$ cat src/rtl/spike_window_counter_if.sv
// Port bundle for the windowed spike-rate monitor: control, spike inputs,
// read port and status outputs. master drives the inputs, slave is the monitor.
interface spike_window_counter_if #(
  parameter int NUM_CH = 16,
  parameter int WIN_W  = 24,
  parameter int SEL_W  = 6
);
  logic              run;
  logic              clear;
  logic [WIN_W-1:0]  window_len;
  logic [NUM_CH-1:0] spike_in;
  logic [SEL_W-1:0]  rd_sel;
  logic [31:0]       rd_data;
  logic              window_done;
  logic [15:0]       window_idx;
  logic [NUM_CH-1:0] sat_flags;
  logic              busy;
  logic [1:0]        state_dbg;

  modport master (
    output run, clear, window_len, spike_in, rd_sel,
    input  rd_data, window_done, window_idx, sat_flags, busy, state_dbg
  );

  modport slave (
    input  run, clear, window_len, spike_in, rd_sel,
    output rd_data, window_done, window_idx, sat_flags, busy, state_dbg
  );
endinterface

$ cat src/rtl/spike_window_counter.sv
// Windowed per-channel spike counter with snapshot-at-boundary, sticky
// saturation tracking and a registered 32-bit addressable read port.
module spike_window_counter #(
  parameter int NUM_CH = 16,
  parameter int CNT_W  = 16,
  parameter int WIN_W  = 24,
  parameter int SEL_W  = 6
) (
  input logic                   clk,
  input logic                   reset,
  spike_window_counter_if.slave bus
);

  typedef enum logic [1:0] {
    IDLE  = 2'd0,
    COUNT = 2'd1,
    DRAIN = 2'd2
  } state_t;

  localparam logic [CNT_W-1:0] CNT_MAX = '1;

  state_t            state;
  logic [CNT_W-1:0]  live [NUM_CH];
  logic [CNT_W-1:0]  snap [NUM_CH];
  logic [NUM_CH-1:0] win_sat;
  logic [NUM_CH-1:0] snap_sat;
  logic [NUM_CH-1:0] sat_flags;
  logic [WIN_W-1:0]  timer;
  logic [WIN_W-1:0]  len;
  logic [15:0]       window_idx;
  logic [31:0]       rd_data;
  logic              window_done;

  logic [CNT_W-1:0]  live_add [NUM_CH];
  logic [NUM_CH-1:0] add_sat;
  logic [WIN_W-1:0]  len_sample;
  logic              terminal;
  logic [31:0]       rd_word;

  // A spike on a counter already at full scale is dropped and flagged.
  always_comb begin
    add_sat = '0;
    for (int i = 0; i < NUM_CH; i++) begin
      add_sat[i]  = bus.spike_in[i] && (live[i] == CNT_MAX);
      live_add[i] = live[i] + CNT_W'(bus.spike_in[i] && !add_sat[i]);
    end
  end

  assign len_sample = (bus.window_len == '0) ? WIN_W'(1) : bus.window_len;
  assign terminal   = (state != IDLE) && (timer == len - WIN_W'(1));

  // Read port: rd_sel presented in cycle N is answered on rd_data in cycle N+1;
  // there is no handshake, every cycle is a read.
  always_comb begin
    rd_word = '0;
    for (int i = 0; i < NUM_CH; i++) begin
      if (bus.rd_sel == SEL_W'(i)) begin
        rd_word[CNT_W-1:0] = snap[i];
        rd_word[31]        = snap_sat[i];
      end
    end
    if (bus.rd_sel == '1) rd_word = {16'h0, window_idx};
  end

  always_ff @(posedge clk) begin
    if (reset) begin
      state       <= IDLE;
      for (int i = 0; i < NUM_CH; i++) begin
        live[i] <= '0;
        snap[i] <= '0;
      end
      win_sat     <= '0;
      snap_sat    <= '0;
      sat_flags   <= '0;
      timer       <= '0;
      len         <= '0;
      window_idx  <= '0;
      rd_data     <= '0;
      window_done <= 1'b0;
    end else begin
      rd_data     <= rd_word;
      window_done <= 1'b0;
      case (state)
        IDLE: begin
          if (bus.run) begin
            len   <= len_sample;
            timer <= '0;
            state <= COUNT;
          end
        end
        COUNT, DRAIN: begin
          if (terminal && !bus.clear) begin
            // Terminal cycle's spikes land in the snapshot, so the next
            // window starts from zero with no dead cycle.
            for (int i = 0; i < NUM_CH; i++) begin
              snap[i] <= live_add[i];
              live[i] <= '0;
            end
            snap_sat    <= win_sat | add_sat;
            win_sat     <= '0;
            sat_flags   <= sat_flags | add_sat;
            timer       <= '0;
            window_idx  <= window_idx + 16'd1;
            window_done <= 1'b1;
            len         <= len_sample;
            state       <= bus.run ? COUNT : IDLE;
          end else begin
            for (int i = 0; i < NUM_CH; i++) live[i] <= live_add[i];
            win_sat   <= win_sat | add_sat;
            sat_flags <= sat_flags | add_sat;
            timer     <= timer + WIN_W'(1);
            state     <= bus.run ? COUNT : DRAIN;
          end
        end
        default: state <= IDLE;
      endcase
      // clear overrides counting and suppresses any boundary on this edge.
      if (bus.clear) begin
        for (int i = 0; i < NUM_CH; i++) live[i] <= '0;
        win_sat    <= '0;
        sat_flags  <= '0;
        timer      <= '0;
        window_idx <= '0;
      end
    end
  end

  assign bus.rd_data     = rd_data;
  assign bus.window_done = window_done;
  assign bus.window_idx  = window_idx;
  assign bus.sat_flags   = sat_flags;
  assign bus.busy        = (state != IDLE);
  assign bus.state_dbg   = state;

endmodule

$ cat src/flat_wrapper.sv
// flat-port wrapper written by rule: the top's interface ports become plain ports
module spike_window_counter_flat 
#(
  parameter int NUM_CH = 16,
  parameter int CNT_W  = 16,
  parameter int WIN_W  = 24,
  parameter int SEL_W  = 6
)
  (clk, reset, bus_run, bus_clear, bus_window_len, bus_spike_in, bus_rd_sel, bus_rd_data, bus_window_done, bus_window_idx, bus_sat_flags, bus_busy, bus_state_dbg);
  spike_window_counter_if #(.NUM_CH(NUM_CH), .WIN_W(WIN_W), .SEL_W(SEL_W)) bus_i ();
  input logic clk;
  input logic reset;
  input wire logic [$bits(bus_i.run)-1:0] bus_run;
  input wire logic [$bits(bus_i.clear)-1:0] bus_clear;
  input wire logic [$bits(bus_i.window_len)-1:0] bus_window_len;
  input wire logic [$bits(bus_i.spike_in)-1:0] bus_spike_in;
  input wire logic [$bits(bus_i.rd_sel)-1:0] bus_rd_sel;
  output wire logic [$bits(bus_i.rd_data)-1:0] bus_rd_data;
  output wire logic [$bits(bus_i.window_done)-1:0] bus_window_done;
  output wire logic [$bits(bus_i.window_idx)-1:0] bus_window_idx;
  output wire logic [$bits(bus_i.sat_flags)-1:0] bus_sat_flags;
  output wire logic [$bits(bus_i.busy)-1:0] bus_busy;
  output wire logic [$bits(bus_i.state_dbg)-1:0] bus_state_dbg;
  assign bus_i.run = bus_run;
  assign bus_i.clear = bus_clear;
  assign bus_i.window_len = bus_window_len;
  assign bus_i.spike_in = bus_spike_in;
  assign bus_i.rd_sel = bus_rd_sel;
  assign bus_rd_data = bus_i.rd_data;
  assign bus_window_done = bus_i.window_done;
  assign bus_window_idx = bus_i.window_idx;
  assign bus_sat_flags = bus_i.sat_flags;
  assign bus_busy = bus_i.busy;
  assign bus_state_dbg = bus_i.state_dbg;
  spike_window_counter #(.NUM_CH(NUM_CH), .CNT_W(CNT_W), .WIN_W(WIN_W), .SEL_W(SEL_W)) u_core (.clk(clk), .reset(reset), .bus(bus_i));
endmodule
$ cat config.mk
export PLATFORM = ihp-sg13g2
export DESIGN_NAME = spike_window_counter_flat
export DESIGN_NICKNAME = d
export VERILOG_FILES = /design/src/rtl/spike_window_counter_if.sv /design/src/rtl/spike_window_counter.sv /design/src/flat_wrapper.sv
export SDC_FILE = /design/constraint.sdc
export NUM_CORES = 1
export LEC_CHECK = 0
export ABC_CLOCK_PERIOD_IN_PS = 2100
export BUFFER_PORTS_ARGS = -buffer_cell sg13g2_buf_4
export CORE_MARGIN = 35
export CORE_UTILIZATION = 35
export CTS_CLUSTER_SIZE = 7
export DETAILED_ROUTE_END_ITERATION = 8
export PLACE_DENSITY = 0.59
export SLEW_MARGIN = 40
export SYNTH_ARGS = -nofsm -noshare
export SYNTH_HDL_FRONTEND = slang
export SYNTH_SLANG_ARGS = --single-unit
export TNS_END_PERCENT = 100
$ cat constraint.sdc
create_clock -name clk -period 2.1 [get_ports clk]
set_clock_uncertainty 0.2 [all_clocks]
set_input_delay 0.21 -clock clk [delete_from_list [all_inputs] [get_ports clk]]
set_output_delay 0.21 -clock clk [all_outputs]
set_load 0.02 [all_outputs]
* After elaboration in Yosys (flattened, before gate mapping)
Memory sizes are Yosys's and may differ from the RTL's.
Index checks and enable logic that the tools add are counted.
** Operators by class
- Add/subtract/negate cells :: 19
- Equality and inequality tests :: 37
- Multiplexer cells :: 123
- Bitwise operators :: 66
- Reduce and logical (&&, ||, !) cells :: 62
** Operators with widths (count)
- two-way mux 16 bit :: 82
- adder 16 x 1 -> 16 bit :: 16
- equality test 16 bit, second input constant :: 16
- two-way mux 24 bit :: 5
- case mux 24 bit (2 select lines) :: 2
- OR 1 bit :: 64
- equality test 6 x 4 -> 1 bit, second input constant :: 8
- logical AND 1 bit :: 34
- OR 16 bit :: 2
- two-way mux 1 bit :: 30
- adder 24 x 1 -> 24 bit, second input constant :: 1
- equality test 24 bit :: 1
- equality test 6 x 3 -> 1 bit, second input constant :: 4
- logical NOT 24 bit :: 1
- subtractor 24 x 1 -> 24 bit, second input constant :: 1
- logical NOT 1 bit :: 17
- adder 16 x 1 -> 16 bit, second input constant :: 1
- equality test 6 x 2 -> 1 bit, second input constant :: 2
- equality test 6 x 1 -> 1 bit, second input constant :: 1
- equality test 6 bit, second input constant :: 1
- logical NOT 6 bit :: 1
- two-way mux 2 bit :: 3
- OR reduction 2 bit :: 3
- case mux 2 bit (2 select lines) :: 1
- other kinds (8) :: 10
** Storage, ports and cells
- Bits in registers :: 147
- Bits in writable memories :: 512
- Output and inout bits :: 68
- Word-level logic and storage cells :: 319
- Memories :: 2
** Memories
- u_core.live :: words 16, width 16, rd ports 16, clocked after Yosys merged registers in 0, write ports 16, RTL line spike_window_counter.sv:23 : logic [CNT_W-1:0] live [NUM_CH];
- u_core.snap :: words 16, width 16, rd ports 16, clocked after Yosys merged registers in 0, write ports 16, RTL line spike_window_counter.sv:24 : logic [CNT_W-1:0] snap [NUM_CH];

* Logic depth before layout (Yosys ltp)
Gate-level depths: netlist of the first run.
- Depth in word-level cells :: 18
- Depth in mapped cells :: 17

* Worst setup path after synthesis of the first run
No wires, ideal clock.
- Path type :: register to register
- From :: register u_core.len[0]
- To :: register u_core.window_idx[1], in the netlist u_core.bus.window_idx[1]
- Arrival time :: 1.850 ns
- Data required time :: 1.774 ns
- Path slack :: -0.076 ns
- Stages on the path, launching flop included :: 16
- Path through :: dfrbpq_1 -> buf_8 -> nor4_2 -> buf_8 -> nand4_1 -> buf_4 -> or3_1 -> a221oi_1 -> and4_1 -> buf_8 -> and4_1 -> buf_8 -> buf_8 -> buf_16 -> nand3b_1 -> a21oi_1
** On the way
- Cells in the longest elaborated chain, start to end :: 5
** RTL lines
- from (decl) :: RTL line spike_window_counter.sv:29 : logic [WIN_W-1:0] len;
- from (signal assigned) :: RTL line spike_window_counter.sv:86 : len <= len_sample;
- from (signal assigned) :: RTL line spike_window_counter.sv:105 : len <= len_sample;
- subtractor 24 x 1 -> 24 bit :: RTL line spike_window_counter.sv:50 : assign terminal = (state != IDLE) && (timer == len - WIN_W'(1));
- equality test 24 bit :: RTL line spike_window_counter.sv:50
- logical AND 1 bit :: RTL line spike_window_counter.sv:50
- logical AND 1 bit :: RTL line spike_window_counter.sv:92 : if (terminal && !bus.clear) begin
- AND reduction 2 bit (no source line)
- to (signal assigned) :: RTL line spike_window_counter.sv:103 : window_idx <= window_idx + 16'd1;
- to (decl) :: RTL line spike_window_counter.sv:30 : logic [15:0] window_idx;
No other way between the ends.
A chain may end at the register's enable or synchronous reset.

==> results of run 1 <==
## routing by layer
metal	share of wire, %	track usage (%)	up-vias	wire length [µm]
Metal1	-	-	18000	-
Metal2	49	21.1	17000	97300
Metal3	45	15.1	1243	89400
Metal4	4.6	0.321	64	9090
Metal5	0.44	0.0802	-	856
## report_power, final
group / switching [µW] / total [µW] / internal (µW)
sequential: 22.3 / 16700 / 16700
combinational: 769 / 1180 / 405
clock: 4080 / 11900 / 7840
## state kept, by name (all words and copies together) (netlist names), 17 cells and up
signal and flops:
u_core.bus.rd_data 17, u_core.len 24, u_core.live 256, u_core.snap 256, u_core.timer 24
## Yosys cell counts (104+ instances only)
library cell / instances / area share [%]
a21oi_1: 367 / 4.7
a22oi_1: 111 / 1.7
and2_1: 104 / 1.3
buf_1: 555 / 5.6
dfrbpq_1: 644 / 44
inv_1: 124 / 0.95
nand2_1: 691 / 7.0
nand3_1: 353 / 4.5
nand4_1: 234 / 3.6
nor2_1: 330 / 3.4
nor3_1: 223 / 2.8
o21ai_1: 176 / 2.2
or4_1: 136 / 2.8
xnor2_1: 158 / 3.2
## repair_timing
action / CTS / global route
hold buffers: 43 / 0
setup buffers: 78 / 55
endpoints found under the setup margin: 606 / 612
resized for setup: 925 / 259
endpoints found under the hold margin: 87 / 0
pin swaps: 408 / 240
## worst min-delay path, cell delays in order (launching register included)
cell	delay (ns)
dfrbpq_1	0.18
a21oi_1	0.05
nor2_1	0.03
## cells in the final DEF (no fill, tap or decap), types with 103 or more instances in the layout
cell / instances
nand3_1: 353
a22oi_1: 111
nor2_1: 218
xnor2_1: 158
inv_1: 124
nand2_1: 472
or4_1: 136
buf_4: 123
and2_1: 103
a21oi_2: 173
a21oi_1: 194
tiehi: 644
nand2_2: 219
nor2_2: 112
nor3_1: 138
buf_16: 306
nor3_2: 109
dfrbpq_1: 640
buf_1: 407
nand4_1: 234
o21ai_1: 176
## kinds of logic (layout without fill, tap and decap cells)
kind of cell           after synthesis  after routing  synth area share (%)
multiplexers                        36             36                  1.22
flip-flops                         644            644                  44.2
XOR/XNOR                           198            198                  4.03
other                                2            659                0.0203
AND/OR/NAND/NOR                   2345           2345                  29.8
buffers and inverters              842           1166                  11.7
AO/OA/AOI/OAI                      676            676                  9.03
## cell type report
type / instances / area [µm²] / area share [%]
multi-input combinational: 3255 / 34300 / 36.7
sequential: 644 / 31600 / 33.8
timing repair buffer: 927 / 16900 / 18.1
clock buffer: 114 / 5150 / 5.52
tie: 659 / 4780 / 5.12
inverter: 124 / 675 / 0.723
clock inverter: 1 / 10.9 / 0.0117
## worst max-delay path by stage
stage / startpoint / end / slack [ns] / cells after the start
floorplan: u_core.len[3] / u_core.bus.window_idx[1] / -0.01 / 15
detailed placement: u_core.len[3] / u_core.live[7][1] / -0.45 / 15
global route: u_core.len[0] / u_core.live[13][15] / -0.44 / 14
finish: u_core.len[0] / u_core.snap[0][147] / -0.23 / 15
CTS: u_core.len[1] / u_core.live[13][15] / -0.20 / 15
global placement: u_core.len[0] / u_core.snap[0][39] / -0.44 / 14
## per-stage QoR
step / cells / power (µW) / util (%)
6_report: 5724 / 29800 / 46.4
5_1_grt: 5724 / 30400 / 46.4
4_1_cts: 5697 / 29700 / 45.4
3_5_place_dp: 5464 / 17800 / 38.3
3_3_place_gp: 5462 / 17800 / 38.3
2_1_floorplan: 5400 / 17400 / -
==> impl_metrics.tcl, run 1 <==
set metrics [dict create \
    final-setup-viol-count 608 \
    port-buffer-count 102 \
    initial_utilization_pct 35.5 \
    area_enclosed_by_the_die_boundary_mm2 0.272 \
    route.antenna.remaining_nets 0 \
    holdCritPathClass "reg -> reg" \
    worst_pin_slew_ns 0.575 \
    layout_min_cycle_time_ns 2.33 \
    cts-buffers-inserted 110 \
    avgViaCountPerCell 6.34 \
    status "finished with violations" \
    grt_start_max_net_pins 17 \
    number_of_clock_sinks 644 \
    vias_in_the_first_global_route 35200 \
    min_period_over_period_pct 111 \
    critPathRequiredTime_ns 2.13 \
    synth_flop_cell "dfrbpq_1" \
    clk_pin_slew_ns 0.02 \
    number_of_ports_placed_on_the_die_boundary 118 \
    detailedRoute.firstIterationViolations 2649 \
    timing.critical_path.buf_inv 7 \
    pwr_density_cell_mw_per_mm2 319 \
    yosysSeqAreaShare_pct 44.2 \
    fanout_violations 1 \
    hp-start "u_core.bus.sat_flags[2]" \
    min_to "u_core.bus.sat_flags[2]" \
    hold_depth 2 \
    yosys_warnings 1 \
    die_h_um 522 \
    final_area_mm2 0.0933 \
    clk_path_buf_depth 3 \
    fillCellCount 11600 \
    total_leakage_power_uw 7.45 \
    critical_path_s_most_frequent_cell "buf_2" \
    place_area_mm2 0.0770 \
    drt_first_pass_iters 6 \
    remaining_drcs 0 \
    grt_setup_unrepaired "yes" \
    detailedPlacementHpwl_um 155000 \
    final_layout_size_suffix_gt1_share_pct 21.4 \
    grt-ovfl-total 0 \
    grt_antenna_before_repair 5 \
    syn_to_final_growth_pct 30.8 \
    std_cell_rows 118 \
    fin_setup_tns_ns -88.23 \
    reg2reg_slack_ns -0.23 \
    dr_total_vias 36300 \
    grt_first_pass_wirelength_um 280000 \
    die-width_um 522 \
    worst_slew_margin_rel_pct 77.1 \
    timing.reg2reg.worst_path_depth 15 \
    path_cells "buf_8 -> or4_1 -> buf_2 -> nor4_2 -> o21ai_1 -> a221oi_1 -> and4_2 -> nand4_1 -> buf_2 -> buf_16 -> buf_2 -> buf_16 -> nor3_2 -> buf_2 -> nor3_2" \
    setup.worst_path.start_class "flip-flop" \
    clock_latency_ns 0.36 \
    routed_wirelength_um 197000 \
    synth_area_mm2 0.0714 \
    synthCells 4743 \
    synthDistinctLibCells 35 \
    routabilityCongestion 0.552 \
    cp_slowest_stage_delay_ns 0.26 \
    ctsHtreeMaxLevel 4 \
    peakVddDrop_uv 8780 \
    cp.arrival_ns 2.36 \
    worst_r2r_startpoint "u_core.len[0]" \
    critPathKind "reg -> reg" \
    num_tap_cells 0 \
    tritoncts "built" \
    holdWs_ns 0.0886 \
    grt_use_total_pct 9.00 \
    r2r-end "u_core.snap[0][147]" \
    fin_ws_ns -0.231 \
    critical-path-slowest-cell "and4_2" \
    violations "fanout limit, setup timing" \
    post_drt_wl_per_cell_um 34.4 \
    cts-root-buf "buf_16" \
    core_mm2 0.201 \
    maxSlewViolCount 0 \
    post_synthesis_sequential_element_count 644 \
    timing.critical_path.to_type "flip-flop" \
    detailedPlace.worstSlack_ns -0.452 \
    timing.final.hold_violations 0 \
    antenna_cells_inserted 0 \
    achievable-frequency_ghz 0.429 \
    design.final.nets 5771 \
    path_delay_family "simple AND/OR/NAND/NOR gates" \
    cp_max_fo 7 \
    max_cap_viol_count 0 \
    post_synth.cell_area_avg_um2 15.0 \
]
Power figures use the tool's default switching activity.
==> inputs of run 2 (changes only) <==
--- a/config.mk
+++ b/config.mk
@@ -9,6 +9,7 @@
 export BUFFER_PORTS_ARGS = -buffer_cell sg13g2_buf_4
 export CORE_MARGIN = 35
 export CORE_UTILIZATION = 35
+export CTS_BUF_LIST = sg13g2_buf_2
 export CTS_CLUSTER_SIZE = 7
 export DETAILED_ROUTE_END_ITERATION = 8
 export PLACE_DENSITY = 0.59
==> impl_metrics.tcl, run 2 (same netlist as run 1, synthesis figures left out) <==
set metrics [dict create \
    timing.critical_path.buf_inv 6 \
    cts-buffers-inserted 211 \
    power_frac_clock_pct 23.8 \
    status "finished with violations" \
    design.final.nets 5949 \
    max_cap_viol_count 0 \
    netSwitchingFraction_pct 18.0 \
    core_mm2 0.201 \
    final_common_cell "tiehi" \
    total_leakage_power_uw 7.48 \
    worst_slew_margin_rel_pct 78.5 \
    path_cells "nor4_2 -> buf_2 -> nand3_1 -> buf_1 -> or4_1 -> nand3_1 -> and4_2 -> buf_2 -> buf_8 -> nand4_1 -> buf_2 -> buf_1 -> o21ai_1 -> a21oi_1" \
    violations "fanout limit, setup timing" \
    post_drt_wl_per_cell_um 33.0 \
    die_h_um 522 \
    fillCellCount 12000 \
    final_area_mm2 0.0907 \
    timing.reg2reg.worst_path_depth 14 \
    hold_depth 2 \
    path_delay_family "simple AND/OR/NAND/NOR gates" \
    std_cell_rows 118 \
    routed_wirelength_um 198000 \
    drt_first_pass_iters 5 \
    grt_setup_unrepaired "yes" \
    metal3RoutedLength_um 89700 \
    detailedPlacementHpwl_um 155000 \
    final_core_util_pct 45.1 \
    remaining_drcs 0 \
    reg_area_mm2 0.0316 \
    layout_min_cycle_time_ns 2.29 \
    final-setup-viol-count 601 \
    number_of_clock_sinks 644 \
    route.antenna.remaining_nets 0 \
    power.share.sequential_pct 71.0 \
    grt_antenna_before_repair 7 \
    multiInputGateArea_mm2 0.0338 \
    area_enclosed_by_the_die_boundary_mm2 0.272 \
    critical_path_s_most_frequent_cell "buf_2" \
    fin_ws_ns -0.189 \
    holdWs_ns 0.0964 \
    grt_start_max_net_pins 17 \
    critical-path-slowest-cell "and4_2" \
    critPathKind "reg -> reg" \
    cts-root-buf "buf_2" \
    layout.cells.most_common_list "644 x tiehi, 641 x dfrbpq_1, 497 x nand2_1" \
    clock_latency_ns 0.77 \
    place_area_mm2 0.0770 \
    critPathRequiredTime_ns 2.50 \
    grt_first_pass_wirelength_um 279000 \
    cp.arrival_ns 2.69 \
    metal4RoutedLength_um 9770 \
    ctsHtreeMaxLevel 5 \
    final_layout_size_suffix_gt1_share_pct 20.4 \
    achievable-frequency_ghz 0.437 \
    pwr_density_cell_mw_per_mm2 257 \
    detailedPlace.worstSlack_ns -0.452 \
    tritoncts "built" \
    min_period_over_period_pct 109 \
    timing.critical_path.to_type "flip-flop" \
    peakVddDrop_uv 8180 \
    dr_total_vias 37000 \
    setup.worst_path.start_class "flip-flop" \
    port-buffer-count 102 \
    switching_power_uw 4200 \
    holdCritPathClass "reg -> reg" \
    cp_slowest_stage_delay_ns 0.25 \
    routabilityCongestion 0.552 \
    fanout_violations 1 \
    timing.final.hold_violations 0 \
    worst_pin_slew_ns 0.538 \
    die-width_um 522 \
    number_of_ports_placed_on_the_die_boundary 118 \
    syn_to_final_growth_pct 27.1 \
    clk_pin_slew_ns 0.05 \
    grt_use_total_pct 8.93 \
    initial_utilization_pct 35.5 \
    vias_in_the_first_global_route 35600 \
    power.combinational.fraction_pct 5.2 \
    detailedRoute.firstIterationViolations 2580 \
    power_report.internal_total_uw 19100 \
    largest_registers_ranked_by_flip_flop_count "u_core.live x256, u_core.snap x256" \
    wl_metal2_um 96700 \
    avgViaCountPerCell 6.19 \
    cp_max_fo 7 \
    cp_num_cells 14 \
    grt-ovfl-total 0 \
    clk_path_buf_depth 4 \
    num_tap_cells 0 \
    maxSlewViolCount 0 \
]
==> run 2: changes by cell type in the layout (fill, tap and decap cells not counted), sizes merged <==
cell / before / now
antennanp: 0 / 2
buf: 998 / 1108
dlygate4sd3: 43 / 109
inv: 125 / 205
==> run 2: layout make-up <==
cell class / count / area share [%]
flip-flops and latches: 644 / 34.8
tie cells: 659 / 5.27
diodes: 2 / 0.0120
multi-input cells: 3255 / 37.2
inverters: 124 / 0.744
clock inverters: 81 / 0.514
repair buffers: 1004 / 19.3
clock buffers: 213 / 2.13
==> run 2: through the flow <==
| stage | power (µW) | instances | setup TNS (ns) |
|---|---|---|---|
| floorplan | 17400 | 5400 | -0.114 |
| global placement | 17800 | 5462 | -124.25 |
| detailed placement | 17800 | 5464 | -118.92 |
| CTS | 23100 | 5894 | -75.30 |
| global route | 24000 | 5980 | -153.94 |
| finish | 23300 | 5982 | -59.86 |
==> run 2: layer usage <==
layer | share of wire (%) | global-route usage [%] | vias up
Metal1 | - | - | 18400
Metal2 | 49 | 20.7 | 17200
Metal3 | 45 | 15.1 | 1351
Metal4 | 4.9 | 0.392 | 84
Metal5 | 0.69 | 0.104 | -
==> run 2: worst reg2reg max path, delay by kind of cell (launching register included) <==
kind	cells	stage delay (ns)
AND/OR/NAND/NOR	6	0.93
flip-flops	1	0.21
buffers and inverters	6	0.64
AO/OA/AOI/OAI	2	0.17
==> run 2: final timing paths <==
kind	start	slack (ns)	endpoint
min reg2reg	u_core.bus.sat_flags[2]	0.1	u_core.bus.sat_flags[2]
max reg2reg	u_core.len[0]	-0.19	u_core.bus.window_idx[12]
max	u_core.len[0]	-0.19	u_core.bus.window_idx[12]
min	u_core.bus.sat_flags[2]	0.1	u_core.bus.sat_flags[2]
==> run 2: power by group through the flow <==
stage	clock network (µW)	registers (µW)	logic [µW]
floorplan	0	16800	638
global placement	0	16800	989
detailed placement	0	16800	988
CTS	5470	16600	1130
global route	6100	16500	1330
finish	5550	16500	1220
==> run 2: what timing repair did <==
action | in CTS | in global routing
resized for setup | 401 | 604
endpoints found under the hold margin | 589 | 19
endpoints found under the setup margin | 606 | 616
setup buffers | 40 | 91
hold buffers | 98 | 11
pin swaps | 249 | 294
